### config.mk
export PLATFORM = ihp-sg13g2
export DESIGN_NAME = dmem_arbiter_flat
export DESIGN_NICKNAME = d
export VERILOG_FILES = /design/src/rtl/dmem_arbiter_if.sv /design/src/rtl/dmem_arbiter.sv /design/src/flat_wrapper.sv
export SDC_FILE = /design/constraint.sdc
export NUM_CORES = 1
export LEC_CHECK = 0
export ABC_AREA = 1
export BUFFER_PORTS_ARGS = -buffer_cell sg13g2_buf_1
export CAP_MARGIN = 20
export CORE_UTILIZATION = 46
export DETAILED_ROUTE_END_ITERATION = 16
export GPL_TIMING_DRIVEN = 0
export PLACE_DENSITY = 0.78
export SYNTH_ARGS = -nofsm -noshare
export SYNTH_HDL_FRONTEND = slang
export SYNTH_SLANG_ARGS = --single-unit
### constraint.sdc
create_clock -name clk -period 0.95 [get_ports clk]
set_input_delay 0.19 -clock clk [delete_from_list [all_inputs] [get_ports clk]]
set_output_delay 0.19 -clock clk [all_outputs]
set_load 0.005 [all_outputs]
### src/rtl/dmem_arbiter_if.sv
// Signal bundle between the two requesters, the arbiter and the data memory.
// slave is the arbiter's view; master is the view of the requesters and memory around it.
interface dmem_arbiter_if #(
   parameter int ADDR_W = 64,
   parameter int DATA_W = 64
);
   logic              a_req;
   logic              a_we;
   logic [ADDR_W-1:0] a_addr;
   logic [DATA_W-1:0] a_wdata;
   logic              a_ack;
   logic [DATA_W-1:0] a_rdata;

   logic              b_req;
   logic              b_we;
   logic [ADDR_W-1:0] b_addr;
   logic [DATA_W-1:0] b_wdata;
   logic              b_ack;
   logic [DATA_W-1:0] b_rdata;

   logic [ADDR_W-1:0] mem_addr;
   logic [DATA_W-1:0] mem_wdata;
   logic              mem_we;
   logic              mem_re;
   logic [DATA_W-1:0] mem_rdata;

   modport slave (
      input  a_req, a_we, a_addr, a_wdata,
      input  b_req, b_we, b_addr, b_wdata,
      input  mem_rdata,
      output a_ack, a_rdata, b_ack, b_rdata,
      output mem_addr, mem_wdata, mem_we, mem_re
   );

   modport master (
      output a_req, a_we, a_addr, a_wdata,
      output b_req, b_we, b_addr, b_wdata,
      output mem_rdata,
      input  a_ack, a_rdata, b_ack, b_rdata,
      input  mem_addr, mem_wdata, mem_we, mem_re
   );
endinterface

### src/rtl/dmem_arbiter.sv
// Round-robin arbiter sharing single-ported dmem between CPU (A) and loader (B); write ack at t+2, read ack at t+2+MEM_LATENCY.
// Requesters hold req until ack; the losing port simply waits, and cpu_stall holds the CPU meanwhile.
module dmem_arbiter #(
   parameter int ADDR_W      = 64,
   parameter int DATA_W      = 64,
   parameter int MEM_LATENCY = 1
) (
   input  logic           clk,
   input  logic           reset,
   dmem_arbiter_if.slave  bus,
   output logic           cpu_stall,
   output logic           busy
);

   typedef enum logic [1:0] {IDLE, ISSUE, WAIT, DONE} state_t;

   localparam logic [3:0] CNT_INIT = 4'(MEM_LATENCY);

   state_t            state;
   state_t            state_nxt;
   logic              grant_b;
   logic              last_b;
   logic              lat_we;
   logic [ADDR_W-1:0] lat_addr;
   logic [DATA_W-1:0] lat_wdata;
   logic [3:0]        cnt;
   logic [DATA_W-1:0] a_rdata_q;
   logic [DATA_W-1:0] b_rdata_q;
   logic              any_req;
   logic              pick_b;

   assign any_req = bus.a_req | bus.b_req;
   // On a tie, the port that did not win last time goes next.
   assign pick_b  = bus.b_req & (~bus.a_req | ~last_b);

   always_ff @(posedge clk) begin
      if (!reset) begin
         state <= IDLE;
      end else begin
         state <= state_nxt;
      end
   end

   always_comb begin
      state_nxt   = state;
      bus.mem_we  = 1'b0;
      bus.mem_re  = 1'b0;
      bus.a_ack   = 1'b0;
      bus.b_ack   = 1'b0;
      case (state)
         IDLE: begin
            if (any_req) state_nxt = ISSUE;
         end
         ISSUE: begin
            bus.mem_we = lat_we;
            bus.mem_re = ~lat_we;
            state_nxt  = lat_we ? DONE : WAIT;
         end
         WAIT: begin
            if (cnt == 4'd1) state_nxt = DONE;
         end
         DONE: begin
            bus.a_ack = ~grant_b;
            bus.b_ack = grant_b;
            state_nxt = IDLE;
         end
         default: state_nxt = IDLE;
      endcase
   end

   always_ff @(posedge clk) begin
      if (!reset) begin
         last_b    <= 1'b1;
         grant_b   <= 1'b0;
         lat_we    <= 1'b0;
         lat_addr  <= '0;
         lat_wdata <= '0;
         cnt       <= '0;
         a_rdata_q <= '0;
         b_rdata_q <= '0;
      end else begin
         case (state)
            IDLE: begin
               if (any_req) begin
                  grant_b   <= pick_b;
                  lat_we    <= pick_b ? bus.b_we    : bus.a_we;
                  lat_addr  <= pick_b ? bus.b_addr  : bus.a_addr;
                  lat_wdata <= pick_b ? bus.b_wdata : bus.a_wdata;
               end
            end
            ISSUE: begin
               if (!lat_we) cnt <= CNT_INIT;
            end
            WAIT: begin
               cnt <= cnt - 4'd1;
               // Memory data is valid in the last WAIT cycle; land it straight in the port's rdata.
               if (cnt == 4'd1) begin
                  if (grant_b) b_rdata_q <= bus.mem_rdata;
                  else         a_rdata_q <= bus.mem_rdata;
               end
            end
            DONE: begin
               last_b <= grant_b;
            end
            default: ;
         endcase
      end
   end

   assign bus.mem_addr  = lat_addr;
   assign bus.mem_wdata = lat_wdata;
   assign bus.a_rdata   = a_rdata_q;
   assign bus.b_rdata   = b_rdata_q;
   assign busy          = (state != IDLE);
   assign cpu_stall     = bus.a_req & ~bus.a_ack;

endmodule

### src/flat_wrapper.sv
// flat-port wrapper written by rule: the top's interface ports become plain ports
module dmem_arbiter_flat 
#(
   parameter int ADDR_W      = 64,
   parameter int DATA_W      = 64,
   parameter int MEM_LATENCY = 1
)
  (clk, reset, cpu_stall, busy, bus_a_req, bus_a_we, bus_a_addr, bus_a_wdata, bus_b_req, bus_b_we, bus_b_addr, bus_b_wdata, bus_mem_rdata, bus_a_ack, bus_a_rdata, bus_b_ack, bus_b_rdata, bus_mem_addr, bus_mem_wdata, bus_mem_we, bus_mem_re);
  dmem_arbiter_if #(.ADDR_W(ADDR_W), .DATA_W(DATA_W)) bus_i ();
  input  logic clk;
  input  logic reset;
  output logic cpu_stall;
  output logic busy;
  input wire logic [$bits(bus_i.a_req)-1:0] bus_a_req;
  input wire logic [$bits(bus_i.a_we)-1:0] bus_a_we;
  input wire logic [$bits(bus_i.a_addr)-1:0] bus_a_addr;
  input wire logic [$bits(bus_i.a_wdata)-1:0] bus_a_wdata;
  input wire logic [$bits(bus_i.b_req)-1:0] bus_b_req;
  input wire logic [$bits(bus_i.b_we)-1:0] bus_b_we;
  input wire logic [$bits(bus_i.b_addr)-1:0] bus_b_addr;
  input wire logic [$bits(bus_i.b_wdata)-1:0] bus_b_wdata;
  input wire logic [$bits(bus_i.mem_rdata)-1:0] bus_mem_rdata;
  output wire logic [$bits(bus_i.a_ack)-1:0] bus_a_ack;
  output wire logic [$bits(bus_i.a_rdata)-1:0] bus_a_rdata;
  output wire logic [$bits(bus_i.b_ack)-1:0] bus_b_ack;
  output wire logic [$bits(bus_i.b_rdata)-1:0] bus_b_rdata;
  output wire logic [$bits(bus_i.mem_addr)-1:0] bus_mem_addr;
  output wire logic [$bits(bus_i.mem_wdata)-1:0] bus_mem_wdata;
  output wire logic [$bits(bus_i.mem_we)-1:0] bus_mem_we;
  output wire logic [$bits(bus_i.mem_re)-1:0] bus_mem_re;
  assign bus_i.a_req = bus_a_req;
  assign bus_i.a_we = bus_a_we;
  assign bus_i.a_addr = bus_a_addr;
  assign bus_i.a_wdata = bus_a_wdata;
  assign bus_i.b_req = bus_b_req;
  assign bus_i.b_we = bus_b_we;
  assign bus_i.b_addr = bus_b_addr;
  assign bus_i.b_wdata = bus_b_wdata;
  assign bus_i.mem_rdata = bus_mem_rdata;
  assign bus_a_ack = bus_i.a_ack;
  assign bus_a_rdata = bus_i.a_rdata;
  assign bus_b_ack = bus_i.b_ack;
  assign bus_b_rdata = bus_i.b_rdata;
  assign bus_mem_addr = bus_i.mem_addr;
  assign bus_mem_wdata = bus_i.mem_wdata;
  assign bus_mem_we = bus_i.mem_we;
  assign bus_mem_re = bus_i.mem_re;
  dmem_arbiter #(.ADDR_W(ADDR_W), .DATA_W(DATA_W), .MEM_LATENCY(MEM_LATENCY)) u_core (.clk(clk), .reset(reset), .bus(bus_i), .cpu_stall(cpu_stall), .busy(busy));
endmodule
# Word-level counts from Yosys, hierarchy flattened
# Cells that the tools add are included.
# op_classes
n_addsub	1
eq_ne	7
n_mux	13
bitwise	9
n_reduce_logical	8
# ops
op	count
$mux W64	2
$pmux W2 S4	1
$pmux W4 S2	1
$mux W1	6
$reduce_and A2 Y1	3
$reduce_and A3 Y1	2
$not A1 Y1	5
$eq A2 B2 Y1 const B	2
$eq A4 B1 Y1 const B	1
$mux W2	2
$mux W4	1
$ne A2 B1 Y1 const B	2
$reduce_bool A2 Y1	2
$sub A4 B1 Y4 const B	1
$and A1 B1 Y1	2
$eq A2 B1 Y1 const B	1
$logic_not A2 Y1	1
$ne A2 B2 Y1 const B	1
$or A1 B1 Y1	2
# word_totals
regBits	265
inputBits	326
out_inout_bits	262
word_cells	47

# Depth between registers and ports, before layout
# Gate-level depths: netlist (run 1).
# depth
depth_word	4
depth_mapped	9
depth_no_buf	6

# Worst setup path after synthesis (run 1)
# No wires, ideal clock.
# synth_timing
path_kind	register to register
from	register u_core.state[1]
to	register u_core.a_rdata_q[39] (netlist: u_core.bus.a_rdata[39])
setup_time_ps	119
arrival_time_ps	854
t_required_ps	831
setup_slack_ps	-23
path_stages_with_launch	10
path_buffers	4
path_cell_list	dfrbpq_1 -> buf_8 -> inv_4 -> nor2_2 -> buf_8 -> nand3_1 -> buf_8 -> buf_16 -> nand2b_2 -> nor2b_2
# synth_via
elab_chain_cells	2
# synth_lines
item	line_no	source
from (decl)	dmem_arbiter.sv:19	state_t state;
from (signal assigned)	dmem_arbiter.sv:40	state <= state_nxt;
$eq A2 B2 Y1	dmem_arbiter.sv:82	case (state)
$reduce_and A3 Y1 (no line)	-	
to (signal assigned)	dmem_arbiter.sv:99	else a_rdata_q <= bus.mem_rdata;
to (decl)	dmem_arbiter.sv:27	logic [DATA_W-1:0] a_rdata_q;
# Every way passes these cells.
# A chain may end at the register's enable or synchronous reset.

# Final worst setup path (run 1)
# layout_timing
from	register u_core.grant_b
to	register u_core.b_rdata_q[37] (netlist: u_core.bus.b_rdata[37])
# layout_via
elab_chain_cells	1
# layout_lines
item	line_no	source
from (decl)	dmem_arbiter.sv:21	logic grant_b;
from (signal assigned)	dmem_arbiter.sv:85	grant_b <= pick_b;
$reduce_and A3 Y1 (no line)	-	
to (signal assigned)	dmem_arbiter.sv:98	if (grant_b) b_rdata_q <= bus.mem_rdata;
to (decl)	dmem_arbiter.sv:28	logic [DATA_W-1:0] b_rdata_q;
# Every way passes these cells.

==> results of run 1 <==
## worst min path at each step
stage,cells past startpoint,start,end
5_1_grt,3,bus_b_wdata[15],u_core.bus.mem_wdata[15]
6_report,3,bus_b_wdata[22],u_core.bus.mem_wdata[22]
3_3_place_gp,2,u_core.cnt[1],u_core.cnt[1]
4_1_cts,3,bus_b_wdata[25],u_core.bus.mem_wdata[25]
2_1_floorplan,2,bus_b_addr[0],u_core.bus.mem_addr[0]
3_5_place_dp,2,u_core.bus.mem_addr[54],u_core.bus.mem_addr[54]
## synthesized netlist by cell type, drive strengths merged
cell	n	area (sq um)
nand2	271	1970
nor4	1	10.9
nand2b	128	1810
o21ai	130	1180
a21oi	264	2400
nand4	128	1390
and3	1	12.7
nand3	5	45.4
dfrbpq	265	13000
buf	147	2180
a22oi	1	10.8
inv	77	443
tiehi	1	7.26
nor3	4	36.3
nor2	9	76.2
nor2b	128	1600
## per-stage QoR
stage	instance area, sq um	setup TNS [ns]	utilization
after detailed placement	33400	-168.20	0.598
final	41100	-49.05	0.736
after floorplan	28100	-1.20	-
after CTS	39400	-46.97	0.706
after global placement	32300	-43.13	0.580
after global routing	41100	-64.57	0.736
## sequential cells by signal, summed over array words and instances, names as in the netlist
signal,cells
u_core.cnt,4
u_core.lat_we,1
u_core.state,2
u_core.bus.a_rdata,64
u_core.bus.mem_wdata,64
u_core.bus.mem_addr,64
u_core.grant_b,1
u_core.last_b,1
u_core.bus.b_rdata,64
## where the power goes
part           internal, uW  switching [uW]
logic                  5200            4080
registers             16600             488
clock network          6940            3580
## timing repair
item	CTS	global route
gates resized for setup	435	192
pin swaps	67	78
setup buffers	57	44
setup endpoints to repair	268	269
## per-layer routing
metal	up-vias	wire, microns	track usage	share of wire
Metal1	7434	-	-	-
Metal2	7537	42900	0.349	0.47
Metal3	1105	40300	0.235	0.44
Metal4	35	8680	0.0153	0.094
Metal5	-	281	0.000419	0.0030
## layout make-up
cell class	instances	area (sq um)
fill	2182	14700
sequential	265	13000
multi-input combinational	1070	11100
timing repair buffer	814	9650
buffer	137	2900
clock buffer	50	2070
tie	265	1920
inverter	77	455
clock inverter	1	5.44
## kinds of logic after synthesis
family,count (synthesis),synth area share
AND/OR/NAND/NOR,675,0.266
AO/OA/AOI/OAI,395,0.137
flip-flops,265,0.496
buffers and inverters,224,0.100
other,1,0.000277
## critical path, stage by stage (launching register included)
cell and delay (ns):
dfrbpq_2 0.21, buf_8 0.09, buf_1 0.16, buf_2 0.16, buf_2 0.16, nand4_1 0.18, nand2_1 0.11, nor2b_2 0.05
==> summary.md, run 1 <==
| Metric | Value |
|---|---|
| DRC | 0 |
| Max-fanout violation count | 0 |
| Worst reg2reg path startpoint | u_core.grant_b |
| DPL Wire Length | 68200 microns |
| RSZ-0062 raised after global routing | true |
| Max FO, Critical Path | 8 |
| GRT Resource Usage Total | 0.147 |
| Crit path capture | u_core.bus.b_rdata[37] |
| CTS buffer count | between 40 and 50 |
| Vias after detailed routing | roughly 16000 |
| Clock slew at reported path FFs | ~0.03 ns |
| Placed cells | about 2600 |
| Site row count | 62 |
| Largest net degree at the start of global routing | 9 |
| Synth Warn # | 1 |
| Leak | between 1 and 1.5 uW |
| Die ar. | around 75000 sq um |
| Tapcell count | 0 |
| R2R Setup Slk | -0.30 ns |
| Setup violators final | around 270 |
| CTS tree | done |
| Total inserted antenna cells | 0 |
| Worst-Skew Late Latency | about 0.30 ns |
| Sequential area share after synthesis | 0.496 |
| Gate Count Post-Synth | ~1600 |
| Reg2reg end | u_core.bus.b_rdata[37] |
| Initial antenna violation count | 0 |
| Share of cells above drive strength 1 | 0.257 |
| Drt total wl | between 90000 and 100000 microns |
| Cts hold-fix bufs | 0 |
| First-pass GRT wire length | roughly 120000 microns |
| NumNets Final | 2999 |
| Critical Path RT | 1.14 ns |
| Core box area | between 50000 and 60000 sq um |
| Pwr Total | 36900 uW |
| Worst slew pin tran | 0.231 ns |
| Final GP Congestion | approximately 0.66 |
| Initial core utilization | 0.469 |
| Wirelength per Cell | 34.4 microns |
| CP startpoint | u_core.grant_b |
| Via density | 6.01 |
| Fin crit share | 1.31 |
| Reg2Reg Depth | 7 |
| Number of global-route vias before repair | between 15000 and 20000 |
| Htree depth | 3 |
| VDD IR max | around 0.020 V |
| Synthesis-to-finish area growth | 57.0% |
| Overflow left after global routing | 0 |
| Clock Path Buffers | 3 |
| Top achievable clock speed | about 800 MHz |
| DP Worst Slack | -0.861 ns |
| Die width | between 200 and 300 microns |
| Critical path endpoint category | register |
| Relative slew slack | 0.908 |
| Routed Antenna Nets | 0 |
| Commonest non-fill, non-tap cell in the layout | buf_1 |
| Die span in y | roughly 270 microns |
| Worst setup margin | -0.298 ns |
| Fin crit period | about 1.2 ns |
| I/O pin count | about 600 |
| Fin cells | between 2000 and 3000 |
| Pwr Density | about 900 nW/um^2 |
| Cell area after synthesis | between 20000 and 30000 sq um |
| Syn_area_per_cell | approximately 17 sq um |
| #FFs+latches synth | ~270 |
| Root Buffer | buf_8 |
| Sink Count | between 200 and 300 |
| Fin. Hold Viols | 0 |
| Kind of critical path | register to register |
| Arr. time, crit path | around 1.4 ns |
| Number of port buffers | approximately 590 |
| Max Cap Viol | 0 |
| Most frequent cells in the layout | buf_1 (674), tiehi (265), nand2_1 (262) |
| Synth unique cells | 26 |
| Critical Path Source Type | register |
| Hold Path Class | primary input to register |
| Drt first-iter violations | between 1000 and 1500 |
| Final Max Tran Viols | 0 |
| Worst hold margin | 0.0492 ns |
| Outcome | finished with violations |
| Detailed Routing Iterations Pass 1 | 5 |
| Clock skew | 0.00738 ns |
| Failing checks | negative setup slack |
Note: power is estimated with default switching activity, not from simulation.
==> run 2, diff against run 1 <==
- CTS_BUF_LIST: default -> sg13g2_buf_16
- SETUP_SLACK_MARGIN: default -> 0.2
==> run 2 against run 1 <==
The flow still finishes with violations (negative setup slack). Die area stayed put. Sequential share of layout area decreased by 0.56 points. Largest cell class is now buffers. Register-to-register slack worse by 0.02 ns. Fmax down 1.7%. Clock power grew 9%. Sequential power about the same. Highest routed layer unchanged. Total power is 3.1% higher. Critical path type unchanged. Non-clock buffer count is 68 higher.
==> summary.md, run 2 (same netlist as run 1, synthesis figures left out) <==
| Metric | Value |
|---|---|
| Cell-internal power | 29700 uW |
| Worst slew pin tran | 0.277 ns |
| Final GP Congestion | ~0.67 |
| Die span in y | 273 microns |
| CTS buffer count | 43 |
| Fin. Hold Viols | 0 |
| Clk network pwr share | 0.299 |
| Max Cap Viol | 0 |
| Routed Antenna Nets | 0 |
| Wirelength per Cell | ~34 microns |
| Leak | 1.35 uW |
| Combinational Power Share | 0.246 |
| Reg power frac | 0.455 |
| Metal2 wire length | roughly 45000 microns |
| CTS tree | done |
| Site row count | 62 |
| Top achievable clock speed | around 790 MHz |
| Clock slew at reported path FFs | around 0.03 ns |
| Outcome | finished with violations |
| Tapcell count | 0 |
| VDD IR max | roughly 0.026 V |
| Core box area | 55800 sq um |
| GRT Resource Usage Total | 0.145 |
| Number of global-route vias before repair | 15517 |
| Vias after detailed routing | around 16000 |
| Crit path cell chain | buf_8 -> buf_16 -> buf_16 -> buf_1 -> buf_2 -> buf_2 -> nand4_1 -> nand2_1 -> nor2b_2 |
| Metal3 WL | about 41000 microns |
| Commonest non-fill, non-tap cell in the layout | buf_1 |
| Hold Path Class | primary input to register |
| Overflow left after global routing | 0 |
| Die ar. | 74800 sq um |
| Clock Path Buffers | 3 |
| Final Max Tran Viols | 0 |
| Synthesis-to-finish area growth | 62.9% |
| Worst-Skew Late Latency | approximately 0.26 ns |
| RSZ-0062 raised after global routing | true |
| Die width | approximately 270 microns |
| Worst path slowest cell | dfrbpq_2 |
| First-pass GRT wire length | about 120000 microns |
| NumNets Final | between 3000 and 4000 |
| Initial antenna violation count | 0 |
| Setup violators final | about 270 |
| Cts hold-fix bufs | 0 |
| DP Worst Slack | -0.845 ns |
| Max FO, Critical Path | 8 |
| Max-fanout violation count | 0 |
| Drt total wl | 94800 microns |
| Drt first-iter violations | about 1400 |
| Max stage delay on crit path | ~0.19 ns |
| Sink Count | around 270 |
| I/O pin count | between 500 and 600 |
| Initial core utilization | 0.469 |
| # fillers | 1999 |
| Fin crit share | 1.34 |
| Critical Path RT | 1.10 ns |
| Number of port buffers | 586 |
| Via density | about 6 |
| Critical path endpoint category | register |
| Most frequent cells in the layout | buf_1 (600), tiehi (265), nand2_1 (264) |
| P_sw | ~8300 uW |
| Worst setup margin | -0.320 ns |
| Failing checks | negative setup slack |
| Clock skew | 0.00819 ns |
| Largest net degree at the start of global routing | 9 |
| Htree depth | 3 |
| Pwr Density | a little under 900 nW/um^2 |
| DRC | 0 |
| Root Buffer | buf_16 |
| Critical Path Source Type | register |
| Metal4 Wirelength | about 8300 microns |
| Sw frac | 0.219 |
| Detailed Routing Iterations Pass 1 | 5 |
| DPL Wire Length | around 68000 microns |
| Setup tns final | -57.54 ns |
| Total inserted antenna cells | 0 |
| Share of cells above drive strength 1 | 0.347 |
| Kind of critical path | register to register |
| Arr. time, crit path | approximately 1.4 ns |
| Fin crit period | about 1.3 ns |
| Relative slew slack | 0.890 |
-- run 2: area by class of cell --
| type | instances | area [sq um] | area share |
|---|---|---|---|
| timing repair buffer | 872 | 10600 | 0.250 |
| buffer | 147 | 3040 | 0.0713 |
| clock buffer | 50 | 2270 | 0.0532 |
| sequential | 265 | 13200 | 0.311 |
| inverter | 77 | 463 | 0.0109 |
| tie | 265 | 1920 | 0.0451 |
| multi-input combinational | 1070 | 11000 | 0.259 |
| clock inverter | 1 | 5.44 | 0.000128 |
-- run 2: path summary, 6_finish.rpt --
check / slack [ns] / startpoint / cells past startpoint / to
max reg2reg: -0.32 / u_core.grant_b / 9 / u_core.bus.b_rdata[44]
max: -0.32 / u_core.grant_b / 9 / u_core.bus.b_rdata[44]
min reg2reg: 0.33 / u_core.bus.mem_addr[36] / 2 / u_core.bus.mem_addr[36]
min: 0.10 / bus_b_wdata[28] / 3 / u_core.bus.mem_wdata[28]
-- run 2: critical path, delay by kind of cell, from the launching register on --
family                 cells  cell delay, ns
flip-flops                 1            0.19
AND/OR/NAND/NOR            3            0.30
buffers and inverters      6            0.67
-- run 2: through the flow --
| step | hold WS, ns | power (uW) | cell area (sq um) | instances | utilization |
|---|---|---|---|---|---|
| 4_1_cts | 0.0597 | 35900 | 39200 | 2645 | 0.703 |
| 6_report | 0.101 | 38000 | 42600 | 2747 | 0.764 |
| 5_1_grt | 0.0687 | 38900 | 42600 | 2747 | 0.764 |
| 3_3_place_gp | 0.313 | 22100 | 32500 | 2410 | 0.582 |
| 2_1_floorplan | 0.296 | 20200 | 28200 | 1824 | - |
| 3_5_place_dp | 0.315 | 22600 | 33500 | 2551 | 0.600 |
-- run 2: per-layer routing --
| metal | share of wire | global-route usage | vias up |
|---|---|---|---|
| Metal5 | 0.00088 | 0 | - |
| Metal4 | 0.088 | 0.00867 | 15 |
| Metal3 | 0.43 | 0.234 | 1089 |
| Metal2 | 0.48 | 0.349 | 7813 |
| Metal1 | - | - | 7555 |
-- run 2: timing repair --
action | in CTS | in global routing
setup buffers | 43 | 102
endpoints found under the hold margin | 0 | 0
resized for setup | 423 | 476
endpoints found under the setup margin | 502 | 525
pin swaps | 62 | 65
-- run 2: power by group through the flow --
stage               sequential [uW]  clock, uW  combinational [uW]
floorplan                     17100          0                3120
global placement              17100          0                4960
detailed placement            17200          0                5400
CTS                           17100      11300                7530
global route                  17400      11700                9780
finish                        17300      11400                9340
==> run 3, diff against run 2 <==
- REMOVE_ABC_BUFFERS: default -> 1
==> run 3 against run 2 <==
The run still ends with negative setup slack unresolved. Clock skew about the same. Via count shrank 5.8%. Flip-flop and latch count unchanged. Largest cell class is now registers.
==> summary.md, run 3 (same netlist as run 1, synthesis figures left out) <==
| Metric | Value |
|---|---|
| Wirelength per Cell | roughly 34 microns |
| Reg power frac | 0.467 |
| Max Cap Viol | 0 |
| Die ar. | between 70000 and 80000 sq um |
| # fillers | about 2300 |
| Number of global-route vias before repair | between 15000 and 20000 |
| Die span in y | ~270 microns |
| Outcome | finished with violations |
| Commonest non-fill, non-tap cell in the layout | buf_1 |
| Most common cell on crit path | buf_2 |
| Overflow left after global routing | 0 |
| Clock Path Buffers | 3 |
| Via density | just under 6 |
| NumNets Final | roughly 2900 |
| Combinational Power Share | 0.221 |
| Max stage delay on crit path | around 0.2 ns |
| Initial antenna violation count | 0 |
| Number of port buffers | around 590 |
| Worst-Skew Late Latency | between 0.2 and 0.3 ns |
| RSZ-0062 raised after global routing | true |
| Arr. time, crit path | 1.44 ns |
| Worst path slowest cell | dfrbpq_2 |
| Fin crit share | 1.38 |
| CTS tree | done |
| Root Buffer | buf_16 |
| Most frequent cells in the layout | buf_1 (687), tiehi (265), dfrbpq_1 (258) |
| Final GP Congestion | between 0.6 and 0.7 |
| Placed cells | 2494 |
| DP Worst Slack | -1.38 ns |
| Core box area | approximately 56000 sq um |
| Kind of critical path | register to register |
| Hold Path Class | primary input to register |
| Synthesis-to-finish area growth | 51.0% |
| Cell-internal power | about 29000 uW |
| P_sw | between 8000 and 9000 uW |
| I/O pin count | a little under 600 |
| Max FO, Critical Path | 4 |
| GRT Resource Usage Total | 0.143 |
| Final Max Tran Viols | 0 |
| Worst slew pin tran | 0.221 ns |
| Setup violators final | approximately 260 |
| Critical Path Source Type | register |
| Tapcell count | 0 |
| Drt first-iter violations | roughly 1300 |
| Total inserted antenna cells | 0 |
| R2R Setup Slk | -0.36 ns |
| Die width | about 270 microns |
| Htree depth | 3 |
| Worst hold margin | about 0.098 ns |
| Detailed Routing Iterations Pass 1 | 5 |
| Site row count | 62 |
| Pwr Density | just over 900 nW/um^2 |
| Relative slew slack | 0.912 |
| Crit path cell chain | nor2_2 -> buf_2 -> buf_2 -> buf_2 -> buf_2 -> buf_2 -> buf_2 -> buf_2 -> buf_1 -> buf_1 -> buf_1 -> buf_1 -> buf_1 -> nand2_2 -> a21oi_2 |
| Share of cells above drive strength 1 | 0.253 |
| VDD IR max | between 0.02 and 0.025 V |
| Pwr Total | ~37000 uW |
| Cell Area, Placed | 31800 sq um |
| DPL Wire Length | about 65000 microns |
| Routed Antenna Nets | 0 |
| CTS buffer count | 43 |
| Leak | 1.43 uW |
| Max-fanout violation count | 0 |
| Cts hold-fix bufs | 0 |
| Clock skew | 0.00803 ns |
| DRC | 0 |
| Critical path endpoint category | register |
| Sink Count | between 200 and 300 |
| Multi-input logic area | approximately 11000 sq um |
| Fin. Hold Viols | 0 |
| Failing checks | negative setup slack |
| Sw frac | 0.221 |
| Drt total wl | a little under 90000 microns |
| Initial core utilization | 0.469 |
| First-pass GRT wire length | ~120000 microns |
| Register area | ~13000 sq um |
| Clock slew at reported path FFs | 0.03 ns |
| Clk network pwr share | 0.311 |
| Worst setup margin | -0.357 ns |
| Fin crit period | 1.31 ns |
| Critical Path RT | roughly 1.1 ns |
| Vias after detailed routing | between 15000 and 20000 |
| Fin cells | 2623 |
| Final Instance Area | between 30000 and 40000 sq um |
| Top achievable clock speed | 765 MHz |
| Largest net degree at the start of global routing | 9 |
[run 3: cell types whose count changed in the layout (fill, tap and decap cells not counted), sizes merged]
cell  change
buf     -124
[run 3: cell type report]
type | count | area share
timing repair buffer | 895 | 0.267
sequential | 265 | 0.329
clock buffer | 50 | 0.0574
tie | 265 | 0.0487
multi-input combinational | 1070 | 0.285
inverter | 77 | 0.0127
clock inverter | 1 | 0.000138
[run 3: repair_timing]
action / 4_1_cts / 5_1_grt
cloned: 0 / 0
resized for setup: 532 / 139
pin swaps: 55 / 47
setup buffers: 53 / 25
setup endpoints to repair: 440 / 522
[run 3: routing by layer]
layer | GRT usage | share of wire | wire length (microns) | vias up
Metal5 | 0 | 0.0025 | 219 | -
Metal4 | 0.00270 | 0.058 | 5090 | 13
Metal3 | 0.239 | 0.47 | 41200 | 870
Metal2 | 0.340 | 0.47 | 41500 | 7313
Metal1 | - | - | - | 7317
[run 3: path summary, 6_finish.rpt]
| path | from | end | cells after the start |
|---|---|---|---|
| worst max-delay path | u_core.state[1] | u_core.grant_b | 15 |
| worst min-delay path | bus_b_wdata[35] | u_core.bus.mem_wdata[35] | 3 |
| worst max register to register | u_core.state[1] | u_core.grant_b | 15 |
| worst min register to register | u_core.bus.mem_wdata[32] | u_core.bus.mem_wdata[32] | 2 |
[run 3: power groups by stage]
| stage | Combinational [uW] | Sequential [uW] | Clock, uW |
|---|---|---|---|
| after global placement | 4480 | 16700 | 0 |
| after floorplan | 2650 | 17100 | 0 |
| final | 8100 | 17100 | 11400 |
| after CTS | 6960 | 17000 | 11300 |
| after global routing | 8550 | 17100 | 11800 |
| after detailed placement | 4540 | 17100 | 0 |
[run 3: stage by stage]
stage                      util  TNS (ns)
final                     0.708    -66.33
after global routing      0.708    -83.42
after CTS                 0.686    -44.54
after detailed placement  0.570   -227.02
after global placement    0.540  -1735.41
after floorplan               -   -978.34
[run 3: critical path: cells and delay by family (launching register included)]
kind | cells | cell delay (ns)
AO/OA/AOI/OAI | 1 | 0.05
flip-flops | 1 | 0.20
AND/OR/NAND/NOR | 2 | 0.12
buffers and inverters | 12 | 0.79
